<file path="config.mk">
export PLATFORM = asap7
export DESIGN_NAME = pc_align_pipe_flat
export DESIGN_NICKNAME = d
export VERILOG_FILES = /design/src/rtl/pc_align_if.sv /design/src/rtl/pc_align_pipe.sv /design/src/flat_wrapper.sv
export SDC_FILE = /design/constraint.sdc
export NUM_CORES = 1
export LEC_CHECK = 0
export BUFFER_PORTS_ARGS = -buffer_cell BUFx4_ASAP7_75t_R
export CAP_MARGIN = 20
export CORE_ASPECT_RATIO = 1.2
export CORE_MARGIN = 2
export CORE_UTILIZATION = 25
export CORNER = TC
export DETAILED_ROUTE_END_ITERATION = 16
export RECOVER_POWER = 50
export SYNTH_ARGS = -nofsm -noshare
export SYNTH_HDL_FRONTEND = slang
export SYNTH_SLANG_ARGS = --single-unit
</file>
<file path="constraint.sdc">
# times in ps, capacitances in fF
create_clock -name clk -period 660 [get_ports clk]
set_clock_uncertainty 10 [all_clocks]
set_input_delay 66 -clock clk [delete_from_list [all_inputs] [get_ports clk]]
set_output_delay 66 -clock clk [all_outputs]
set_load 0.5 [all_outputs]
</file>
<file path="src/rtl/pc_align_if.sv">
// PC alignment pipeline bus: the PC generator drives the master side, and the pipeline takes the slave side.
// Widths must match the pc_align_pipe parameters they connect to.
interface pc_align_if #(
  parameter int PC_WIDTH  = 32,
  parameter int CNT_WIDTH = 16
);
  logic                 work_ena;
  logic [PC_WIDTH-1:0]  pc_i;
  logic                 pc_valid_i;
  logic                 stall;
  logic                 flush;
  logic                 pc_jump;
  logic [PC_WIDTH-1:0]  pc_target;
  logic [PC_WIDTH-1:0]  pc_o;
  logic                 pc_valid_o;
  logic [CNT_WIDTH-1:0] kill_cnt;

  modport master (
    output work_ena, pc_i, pc_valid_i, stall, flush, pc_jump, pc_target,
    input  pc_o, pc_valid_o, kill_cnt
  );

  modport slave (
    input  work_ena, pc_i, pc_valid_i, stall, flush, pc_jump, pc_target,
    output pc_o, pc_valid_o, kill_cnt
  );
endinterface

</file>
<file path="src/rtl/pc_align_pipe.sv">
// Delays {pc, valid} by DEPTH registers to match fetch latency, and counts discarded slots with saturation.
// Latency pc_i->pc_o is DEPTH cycles; stall holds every stage; outputs come only from registers.
module pc_align_pipe #(
  parameter int                     PC_WIDTH  = 32,
  parameter int                     DEPTH     = 2,
  parameter logic [PC_WIDTH-1:0]    RESET_PC  = '0,
  parameter int                     CNT_WIDTH = 16
) (
  input  logic     clk,
  input  logic     rst,
  pc_align_if.slave bus
);

  localparam logic [CNT_WIDTH+2:0] KILL_MAX = {3'b000, {CNT_WIDTH{1'b1}}};

  logic [PC_WIDTH-1:0]  st_pc [DEPTH];
  logic [DEPTH-1:0]     st_v;
  logic [CNT_WIDTH-1:0] kill_q;
  logic [2:0]           kill_n;
  logic [CNT_WIDTH+2:0] kill_sum;

  // A jump spares the output stage, since it is overwritten with the target, not discarded.
  always_comb begin
    kill_n = '0;
    if (bus.pc_jump) begin
      kill_n = {2'b00, bus.pc_valid_i};
      for (int k = 0; k < DEPTH - 1; k++) kill_n = kill_n + {2'b00, st_v[k]};
    end else if (bus.flush) begin
      kill_n = {2'b00, bus.pc_valid_i};
      for (int k = 0; k < DEPTH; k++) kill_n = kill_n + {2'b00, st_v[k]};
    end
    kill_sum = {3'b000, kill_q} + {{CNT_WIDTH{1'b0}}, kill_n};
  end

  always_ff @(posedge clk) begin
    if (rst) begin
      for (int k = 0; k < DEPTH; k++) st_pc[k] <= RESET_PC;
      st_v   <= '0;
      kill_q <= '0;
    end else if (!bus.work_ena) begin
      for (int k = 0; k < DEPTH; k++) st_pc[k] <= RESET_PC;
      st_v <= '0;
    end else begin
      kill_q <= (kill_sum > KILL_MAX) ? '1 : kill_sum[CNT_WIDTH-1:0];
      if (bus.pc_jump) begin
        for (int k = 0; k < DEPTH - 1; k++) st_v[k] <= 1'b0;
        st_pc[DEPTH-1] <= bus.pc_target;
        st_v[DEPTH-1]  <= 1'b1;
      end else if (bus.flush) begin
        st_v <= '0;
      end else if (!bus.stall) begin
        st_pc[0] <= bus.pc_i;
        st_v[0]  <= bus.pc_valid_i;
        for (int k = 1; k < DEPTH; k++) begin
          st_pc[k] <= st_pc[k-1];
          st_v[k]  <= st_v[k-1];
        end
      end
    end
  end

  assign bus.pc_o       = st_pc[DEPTH-1];
  assign bus.pc_valid_o = st_v[DEPTH-1];
  assign bus.kill_cnt   = kill_q;

endmodule

</file>
<file path="src/flat_wrapper.sv">
// flat-port wrapper written by rule: the top's interface ports become plain ports
module pc_align_pipe_flat 
#(
  parameter int                     PC_WIDTH  = 32,
  parameter int                     DEPTH     = 2,
  parameter logic [PC_WIDTH-1:0]    RESET_PC  = '0,
  parameter int                     CNT_WIDTH = 16
)
  (clk, rst, bus_work_ena, bus_pc_i, bus_pc_valid_i, bus_stall, bus_flush, bus_pc_jump, bus_pc_target, bus_pc_o, bus_pc_valid_o, bus_kill_cnt);
  pc_align_if #(.PC_WIDTH(PC_WIDTH), .CNT_WIDTH(CNT_WIDTH)) bus_i ();
  input  logic clk;
  input  logic rst;
  input wire logic [$bits(bus_i.work_ena)-1:0] bus_work_ena;
  input wire logic [$bits(bus_i.pc_i)-1:0] bus_pc_i;
  input wire logic [$bits(bus_i.pc_valid_i)-1:0] bus_pc_valid_i;
  input wire logic [$bits(bus_i.stall)-1:0] bus_stall;
  input wire logic [$bits(bus_i.flush)-1:0] bus_flush;
  input wire logic [$bits(bus_i.pc_jump)-1:0] bus_pc_jump;
  input wire logic [$bits(bus_i.pc_target)-1:0] bus_pc_target;
  output wire logic [$bits(bus_i.pc_o)-1:0] bus_pc_o;
  output wire logic [$bits(bus_i.pc_valid_o)-1:0] bus_pc_valid_o;
  output wire logic [$bits(bus_i.kill_cnt)-1:0] bus_kill_cnt;
  assign bus_i.work_ena = bus_work_ena;
  assign bus_i.pc_i = bus_pc_i;
  assign bus_i.pc_valid_i = bus_pc_valid_i;
  assign bus_i.stall = bus_stall;
  assign bus_i.flush = bus_flush;
  assign bus_i.pc_jump = bus_pc_jump;
  assign bus_i.pc_target = bus_pc_target;
  assign bus_pc_o = bus_i.pc_o;
  assign bus_pc_valid_o = bus_i.pc_valid_o;
  assign bus_kill_cnt = bus_i.kill_cnt;
  pc_align_pipe #(.PC_WIDTH(PC_WIDTH), .DEPTH(DEPTH), .RESET_PC(RESET_PC), .CNT_WIDTH(CNT_WIDTH)) u_core (.clk(clk), .rst(rst), .bus(bus_i));
endmodule
</file>
==> results_dict.tcl, run 1 <==
set metrics [dict create \
    wl_m4_um 131 \
    drt-vias-per-instance 6.332 \
    preCtsSetupSlack_ps 165.1 \
    ir_drop_v 0.0009188 \
    dp.cells 542 \
    finalHoldViolations 0 \
    m2_length_um 494 \
    top_layer_used "M5" \
    multiInputGateArea_um2 18.12 \
    drt_first_pass_iters 4 \
    cts_max_level 3 \
    dieWidth_um 16.63 \
    rsz0062_at_grt "false" \
    wl_m3_um 490 \
    cts_tree "built" \
    fin_crit_sh_pct 71.60 \
    synthDistinctLibCells 26 \
    start_kind "flop" \
    drive_gt1_share_pct 41.52 \
    dieHeight_um 19.15 \
    drcViolationCount 0 \
    design_power_total_w 0.0002726 \
    boundaryPins 120 \
    grt_overflow_total 0 \
    wirelength_mm 1.239 \
    crit_chain "NOR2x1 > FAx1 > OR3x1 > INVx1 > FAx1 > OR5x1 > OR3x1 > AOI221x1" \
    insertedDiodeCount 0 \
    grt_pass1_wl_mm 1.930 \
    grt_pass1_vias 3355 \
    setup_viol 0 \
    ant_nets 0 \
    timing.final.ws_setup_ps 187.4 \
    start_util_pct 25.71 \
    cts_root_buffer "BUFx4" \
    nFillCells 870 \
    seq_area_um2 23.91 \
    drtIter0Drc 124 \
    num-nets-final 516 \
    dp_hpwl_um 915.7 \
    status "complete, no violations" \
    max-clock-path-buffers 2 \
    gp_congestion 0.5367 \
    max_freq_mhz 2116 \
    synthCells 334 \
    clock_latency_ps 65 \
    cts_made_buffers 9 \
    cellPowerDensity_nw_per_um2 4294 \
    final_util_pct 34.11 \
    dieArea_um2 318.4 \
    crit_slowest_cell "OR5x1" \
    slew_violations 0 \
    syn-num-nets 407 \
    path_class "reg2reg" \
    synth_area_um2 47.84 \
    placeableCoreArea_um2 186.0 \
    rows 55 \
    vias 3533 \
    grt_max_degree 65 \
    ys_seq_elements 82 \
    postCtsHoldBufs 0 \
    cp-end-kind "flop" \
    fin_crit_ps 472.6 \
    cp_max_fo 12 \
    port_buffers 119 \
    clock-sinks 82 \
    clk_pin_slew_ps 28 \
    ys_seq_area_share_pct 49.98 \
    arrival_ps 513 \
    hold_class "in2reg" \
    syn_area_per_cell_um2 0.1432 \
    final_cells 558 \
    cts_setup_buffers 0 \
    grt_use_total_pct 4.820 \
    cts_resized 0 \
    area_growth_pct 32.67 \
    tns_ps 0 \
    required_ps 700 \
    maxSlewHeadroom_pct 19.30 \
    p_leak_nw 59.30 \
    worst_pin_slew_ps 258.2 \
    yosys_warnings 1 \
    wl_per_cell_um 2.220 \
    max_stage_delay_ps 96 \
    max_cap_violations 0 \
]
-- area by class of cell --
cell class,count,share of cell area [%]
multi-input combinational,140,28.55
clock inverter,6,1.241
timing repair buffer,121,19.34
tap,110,5.054
inverter,89,6.363
clock buffer,10,1.769
sequential,82,37.68
-- worst paths after layout --
check | start | end | slack, ps | cells after the start
worst max-delay path | u_core.st_v[1]$_SDFFE_PP0P_ | u_core.bus.kill_cnt[11]$_SDFFE_PP0P_ | 187 | 8
worst min-delay path | bus_pc_i[25] | u_core.st_pc[0][25]$_SDFFCE_PN0P_ | 16 | 2
worst max register to register | u_core.st_v[1]$_SDFFE_PP0P_ | u_core.bus.kill_cnt[11]$_SDFFE_PP0P_ | 187 | 8
worst min register to register | u_core.st_pc[0][8]$_SDFFCE_PN0P_ | u_core.st_pc[0][8]$_SDFFCE_PN0P_ | 53 | 2
-- critical path: cells and delay by family (launching register included) --
family	cells	cell delay (ps)
adder cells (fa/ha/maj)	2	102
AO/OA/AOI/OAI	1	24
flip-flops	1	67
AND/OR/NAND/NOR	4	238
buffers and inverters	1	13
-- synth_stat cells --
cell	count	area share, %
NOR3x1	1	0.34
BUFx2	21	3.2
OAI21x1	4	0.98
OR5x1	3	0.73
OR4x1	11	2.3
DFFHQNx1	82	50
XNOR2x2	6	2.0
FAx1	2	0.85
NAND2x1	3	0.55
AOI211x1	1	0.37
AO21x1	4	0.73
OA21x2	1	0.21
OR3x1	8	1.5
AO222x2	32	12
BUFx3	1	0.18
INVx11	1	0.40
AND3x1	5	0.91
NOR2x1	8	1.5
OA211x2	3	0.73
BUFx6f	1	0.30
OR2x2	2	0.37
AOI221x1	1	0.43
AO22x1	32	8.8
AND2x2	4	0.73
AOI21x1	9	2.2
INVx1	88	8.0
-- power by group --
| group | internal, W | switching, W |
|---|---|---|
| Clock | 0.0000363 | 0.0000566 |
| Combinational | 0.0000179 | 0.0000105 |
| Sequential | 0.000150 | 0.00000118 |
| Total | 0.000204 | 0.0000683 |
-- flip-flops by register name, indices dropped and copies added (netlist names) --
| name | count |
|---|---|
| u_core.bus.kill_cnt | 16 |
| u_core.st_pc | 64 |
| u_core.st_v | 2 |
-- stage by stage --
stage | instance area [um^2] | hold slack, ps
finish | 63.47 | 16.19
global route | 63.47 | 10.36
CTS | 63.51 | 12.16
detailed placement | 61.60 | 53.85
global placement | 61.60 | 53.46
floorplan | 47.84 | 50.49
-- cell families (layout without fill, tap and decap cells) --
family | count (synthesis) | count (layout) | synth area share, %
xor gates and xnor gates | 6 | 6 | 2.012
buffers and inverters | 112 | 226 | 12.13
adders and majority gates | 2 | 2 | 0.8534
DFF | 82 | 82 | 49.98
AOI/OAI and AO/OA | 87 | 87 | 26.12
and+or+nand+nor | 45 | 45 | 8.900
-- layout by cell type (no fill, tap or decap), types with 6 or more instances in the layout --
| cell | count |
|---|---|
| AO222x2 | 32 |
| AO22x1 | 32 |
| AOI21x1 | 9 |
| BUFx4 | 127 |
| DFFHQNx1 | 82 |
| INVx1 | 88 |
| NOR2x1 | 8 |
| OR3x1 | 8 |
| OR4x1 | 11 |
| XNOR2x2 | 6 |
-- per-layer routing --
layer	track usage, %	vias to the layer above
M1	-	1373
M2	10.46	1851
M3	7.669	235
M4	2.517	74
M5	3.450	0
M6	0	0
M7	0	-
(Power assumes the default switching activity.)
==> run 2, diff against run 1 <==
- ABC_AREA: default -> 1
- clock period: 660 -> 397 ps (I/O delays scaled with it)
==> run 2 against run 1 <==
Effect of this change:
- worst setup slack worse by 170 ps
- combinational power increased by 110%
- register-to-register slack lost 170 ps
- utilization rose by 0.57 points
- sequential power increased by 68%
==> results_dict.tcl, run 2 <==
set metrics [dict create \
    status "complete, no violations" \
    cp_max_fo 6 \
    drive_gt1_share_pct 39.51 \
    insertedDiodeCount 0 \
    nFillCells 1033 \
    netSwitchingFraction_pct 24.87 \
    p_seq_share_pct 55.2 \
    grt_use_total_pct 5.010 \
    timing.final.ws_setup_ps 17.12 \
    cts_tree "built" \
    grt_overflow_total 0 \
    gp_congestion 0.5429 \
    start_util_pct 25.82 \
    grt_pass1_wl_mm 2.268 \
    p_clk_share_pct 31.9 \
    num-nets-final 679 \
    p_int_w 0.0003436 \
    r2r.worst_path.cells 11 \
    use_m2_pct 10.23 \
    ys_seq_elements 82 \
    drtIter0Drc 56 \
    cts_root_buffer "BUFx4" \
    syn_area_per_cell_um2 0.1242 \
    clk_pin_slew_ps 28 \
    rows 59 \
    yosysMostFrequentCell "INVx1" \
    max_cap_violations 0 \
    fin_crit_sh_pct 95.69 \
    dieArea_um2 359.0 \
    dieWidth_um 17.63 \
    dp_hpwl_mm 1.121 \
    required_ps 440 \
    multiInputGateArea_um2 25.70 \
    worst_pin_slew_ps 133.4 \
    p_leak_nw 73.68 \
    m2_length_um 570 \
    largest_reg_flops 64 \
    use_m4_pct 2.515 \
    drt_first_pass_iters 4 \
    max-clock-path-buffers 2 \
    synth_top_area_cell "DFFHQNx1" \
    cp-end-kind "flop" \
    arrival_ps 423 \
    cts_made_buffers 9 \
    wl_m4_um 144 \
    grt_pass1_vias 4347 \
    wirelength_mm 1.471 \
    placeableCoreArea_um2 215.9 \
    synthTopCellsByCount "89 x INVx1, 82 x DFFHQNx1, 49 x NOR2x1" \
    synthCells 449 \
    maxSlewHeadroom_pct 58.33 \
    port_buffers 119 \
    area_growth_pct 34.31 \
    regMostFlops "u_core.st_pc" \
    layout_common_cells "128 x BUFx4, 90 x INVx1, 82 x DFFHQNx1" \
    layout.cells.most_common "BUFx4" \
    reg2reg_slack_ps 17 \
    synth_top_flop_cell "DFFHQNx1" \
    boundaryPins 120 \
    ir_drop_v 0.001548 \
    synth_top_area_share_pct 42.89 \
    synth_area_um2 55.75 \
    top_usage_layer "M2" \
    gr-usage-m3_pct 9.433 \
    setup_viol 0 \
    start_kind "flop" \
    clock-sinks 82 \
    combPwrFrac_pct 12.9 \
    wl_per_cell_um 2.021 \
    ant_nets 0 \
    synthArstFlopShare_pct 0 \
    seq_area_um2 23.91 \
    ys_seq_area_share_pct 42.89 \
    reg2reg_from "u_core.st_v[1]$_SDFFE_PP0P_" \
    vias 4264 \
    synthDistinctLibCells 28 \
    drcViolationCount 0 \
    startpoint "u_core.st_v[1]$_SDFFE_PP0P_" \
    worstReg2RegEnd "u_core.bus.kill_cnt[6]$_SDFFE_PP0P_" \
    wl_m3_um 654 \
    cts_resized 0 \
    fin_crit_ps 379.9 \
    hold_start "bus_pc_i[6]" \
    preCtsSetupSlack_ps -9.684 \
    tns_ps 0 \
    crit_end "u_core.bus.kill_cnt[6]$_SDFFE_PP0P_" \
    dieHeight_um 20.36 \
    rsz0062_at_grt "false" \
    grt_max_degree 35 \
    switching_power_w 0.0001138 \
    design_power_total_w 0.0004574 \
    synth_area_leaders "DFFHQNx1 43%, AO22x1 7.8%, NOR2x1 7.7%" \
    cellPowerDensity_nw_per_um2 6108 \
    drt-vias-per-instance 5.857 \
    yosys_warnings 1 \
    path_class "reg2reg" \
    finalHoldViolations 0 \
    syn-num-nets 522 \
    slew_violations 0 \
    cts_max_level 3 \
    max_freq_mhz 2632 \
    clock_latency_ps 65 \
    hold_class "in2reg" \
]
==> run 2: changes by cell type after synthesis, moves of 17 or more <==
| cell | previous run | this run |
|---|---|---|
| AO222x2 | 32 | 0 |
| AND2x2 | 4 | 33 |
| AND4x1 | 0 | 32 |
| OR3x1 | 8 | 33 |
| NAND2x1 | 3 | 20 |
| NOR2x1 | 8 | 49 |
==> run 2: cell type report <==
class / count / share of cell area, %
clock buffer: 11 / 1.597
clock inverter: 4 / 0.4283
inverter: 92 / 5.432
multi-input combinational: 251 / 34.33
sequential: 82 / 31.93
tap: 118 / 4.595
timing repair buffer: 170 / 21.69
==> run 2: timing repair <==
action | 4_1_cts | 5_1_grt
hold endpoints to repair | 38 | 0
endpoints found under the setup margin | 2 | 13
pin swaps | 1 | 7
hold buffers | 35 | 0
setup buffers | 1 | 1
==> run 2: worst min path at each step <==
stage                     depth (start not counted)                           endpoint  slack (ps)
after floorplan                                   1   u_core.st_pc[0][0]$_SDFFCE_PN0P_          39
after global placement                            2  u_core.st_pc[0][13]$_SDFFCE_PN0P_          53
after detailed placement                          2  u_core.st_pc[0][22]$_SDFFCE_PN0P_          53
after CTS                                         3  u_core.st_pc[0][25]$_SDFFCE_PN0P_           3
after global routing                              3  u_core.st_pc[0][17]$_SDFFCE_PN0P_           1
final                                             3   u_core.st_pc[0][6]$_SDFFCE_PN0P_           7
==> run 2: through the flow <==
step	cell area (um^2)	utilization (%)	hold WS (ps)	instances
finish	74.88	34.68	7.051	728
global route	74.88	34.68	1.141	728
CTS	74.90	34.69	3.469	727
detailed placement	70.74	32.76	53.31	676
global placement	70.74	32.76	53.22	676
floorplan	56.18	-	38.80	449
==> run 2: logic make-up after synthesis <==
kind of cell | synth area share [%]
AOI/OAI and AO/OA | 13.15
xor gates and xnor gates | 1.151
adders and majority gates | 0.7322
buffers and inverters | 11.01
DFF | 42.89
and+or+nand+nor | 31.07
==> run 2: power groups by stage <==
stage / Sequential (W) / Combinational, W / Clock [W]
finish: 0.000253 / 0.0000591 / 0.000146
global route: 0.000253 / 0.0000622 / 0.000158
CTS: 0.000253 / 0.0000602 / 0.000150
detailed placement: 0.000263 / 0.0000536 / 0
global placement: 0.000263 / 0.0000533 / 0
floorplan: 0.000263 / 0.0000266 / 0
==> run 2: worst max-delay path: stages, from the launching register on <==
cell and delay [ps]:
DFFHQNx1 66, NOR2x2 16, FAx1 44, BUFx3 26
NOR3x1 16, FAx1 30, NOR2x1 27, NAND2x1 22
INVx1 35, NAND2x1 19, XOR2x2 36, OA21x2 20
==> run 2: per-layer routing <==
metal  vias up  share of wire, %
M1        1748                 -
M2        2223                39
M3         223                44
M4          70               9.8
M5           0               6.9
M6           0                 0
M7           -                 0
==> run 3, diff against run 2 <==
- PLACE_DENSITY_LB_ADDON: default -> 0.2
- clock period: 397 -> 470 ps (I/O delays scaled with it)
==> run 3 against run 2 <==
Effect of this change:
- sequential power is 16% lower
- first-iteration DRC count is 21% lower
- final area is 1.3% lower
- utilization is 0.46 points lower
- clock power hardly changed
- register-to-register slack better by 29 ps
- worst hold slack worse by 2.0 ps
==> results_dict.tcl, run 3 (synthesis results as in run 2) <==
set metrics [dict create \
    slew_violations 0 \
    wl_m4_um 149 \
    hold_class "in2reg" \
    boundaryPins 120 \
    crit_slowest_cell "DFFHQNx1" \
    clock_latency_ps 66 \
    regMostFlops "u_core.st_pc" \
    hold_start "rst" \
    layout_common_cells "128 x BUFx4, 91 x INVx1, 82 x DFFHQNx1" \
    dp.cells 666 \
    tns_ps 0 \
    fin_crit_ps 424.2 \
    drt_first_pass_iters 3 \
    fin_crit_sh_pct 90.26 \
    m2_length_um 592 \
    critPathBufInv 1 \
    status "complete, no violations" \
    max_stage_delay_ps 66 \
    area_growth_pct 32.53 \
    r2r.worst_path.cells 11 \
    cellPowerDensity_nw_per_um2 5553 \
    grt_use_total_pct 4.865 \
    grt_max_degree 45 \
    cts_root_buffer "BUFx4" \
    max_freq_mhz 2357 \
    crit_chain "INVx1 > FAx1 > NOR3x1 > FAx1 > NOR2x1 > NAND2x1 > NOR2x1 > NAND2x1 > NOR2x1 > NAND2x1 > AND3x1" \
    crit_family "simple AND/OR/NAND/NOR gates" \
    ant_nets 0 \
    dieWidth_um 17.63 \
    worst_pin_slew_ps 202.2 \
    p_seq_share_pct 52.0 \
    maxSlewHeadroom_pct 36.81 \
    top_layer_used "M5" \
    drtIter0Drc 44 \
    p_leak_nw 71.61 \
    clk_pin_slew_ps 27 \
    gp_congestion 0.5222 \
    wl_m3_um 607 \
    finalHoldViolations 0 \
    max-clock-path-buffers 2 \
    wirelength_mm 1.450 \
    hold_depth 3 \
    switching_power_w 0.00009820 \
    rows 59 \
    clock-sinks 82 \
    cp_max_fo 4 \
    max_cap_violations 0 \
    p_int_w 0.0003120 \
    grt_pass1_vias 4050 \
    grt_overflow_total 0 \
    placeableCoreArea_um2 215.9 \
    reg2reg_slack_ps 46 \
    p_clk_share_pct 36.4 \
    drt-vias-per-instance 5.813 \
    rsz0062_at_grt "false" \
    path_class "reg2reg" \
    reg2reg_from "u_core.st_v[0]$_SDFFE_PP0N_" \
    vias 4156 \
    start_util_pct 25.82 \
    dieHeight_um 20.36 \
    insertedDiodeCount 0 \
    cts_setup_buffers 0 \
    combPwrFrac_pct 11.7 \
    ir_drop_v 0.001819 \
    final_cells 715 \
    wl_per_cell_um 2.028 \
    place_area_um2 69.69 \
    num-nets-final 665 \
    drcViolationCount 0 \
    hold_end "u_core.bus.kill_cnt[9]$_SDFFE_PP0P_" \
    final_area_um2 73.89 \
    setup_viol 0 \
    port_buffers 119 \
    grt_pass1_wl_mm 2.181 \
    worstReg2RegEnd "u_core.bus.kill_cnt[14]$_SDFFE_PP0P_" \
    cts_made_buffers 9 \
    cts_tree "built" \
    start_kind "flop" \
    required_ps 515 \
    largest_reg_flops 64 \
    cp-end-kind "flop" \
    dp_hpwl_mm 1.077 \
    cts_max_level 3 \
    dieArea_um2 359.0 \
    drive_gt1_share_pct 37.69 \
    final_util_pct 34.22 \
    netSwitchingFraction_pct 23.93 \
    layout.cells.most_common "BUFx4" \
    arrival_ps 469 \
]
## run 3: what timing repair did
action / in CTS / in global routing
resized for setup: 0 / 0
endpoints found under the hold margin: 36 / 0
hold buffers: 33 / 0
## run 3: area by class of cell
| type | instances | area, um^2 |
|---|---|---|
| fillers | 1087 | 142.0 |
| multi-input cells | 251 | 25.59 |
| flip-flops and latches | 82 | 23.91 |
| repair buffers | 156 | 14.87 |
| inverters | 92 | 4.053 |
| well taps | 118 | 3.441 |
| clock buffers | 12 | 1.677 |
| clock inverters | 4 | 0.3499 |
## run 3: worst max path at each step
| stage | from | end | depth (start not counted) |
|---|---|---|---|
| floorplan | bus_pc_jump | u_core.bus.kill_cnt[14]$_SDFFE_PP0P_ | 13 |
| global placement | bus_pc_jump | u_core.bus.kill_cnt[14]$_SDFFE_PP0P_ | 12 |
| detailed placement | bus_pc_jump | u_core.bus.kill_cnt[14]$_SDFFE_PP0P_ | 12 |
| CTS | u_core.st_v[0]$_SDFFE_PP0N_ | u_core.bus.kill_cnt[14]$_SDFFE_PP0P_ | 11 |
| global route | u_core.st_v[0]$_SDFFE_PP0N_ | u_core.bus.kill_cnt[14]$_SDFFE_PP0P_ | 11 |
| finish | u_core.st_v[0]$_SDFFE_PP0N_ | u_core.bus.kill_cnt[14]$_SDFFE_PP0P_ | 11 |
## run 3: layer usage
metal / GRT usage [%] / up-vias
M7: 0 / -
M5: 2.569 / 0
M2: 10.59 / 2132
M4: 2.383 / 72
M3: 8.553 / 231
M6: 0 / 0
M1: - / 1721
## run 3: worst register-to-register path, stage by stage (launching register included)
cell      delay [ps]
DFFHQNx1          66
INVx1             23
FAx1              61
NOR3x1            33
FAx1              36
NOR2x1            28
NAND2x1           27
NOR2x1            30
NAND2x1           33
NOR2x1            27
NAND2x1           16
AND3x1            26
## run 3: power groups by stage
stage	logic, W	registers [W]	clock network [W]
floorplan	0.0000214	0.000222	0
global placement	0.0000443	0.000222	0
detailed placement	0.0000442	0.000222	0
CTS	0.0000491	0.000213	0.000153
global route	0.0000506	0.000213	0.000159
finish	0.0000478	0.000213	0.000149
## run 3: stage by stage
| stage | hold slack [ps] | setup WS, ps | total power (W) |
|---|---|---|---|
| after floorplan | 46.10 | 31.63 | 0.0002434 |
| after global placement | 53.06 | 36.04 | 0.0002665 |
| after detailed placement | 53.42 | 33.29 | 0.0002664 |
| after CTS | 4.165 | 44.03 | 0.0004157 |
| after global routing | 0.4788 | 27.60 | 0.0004234 |
| final | 5.029 | 45.79 | 0.0004103 |
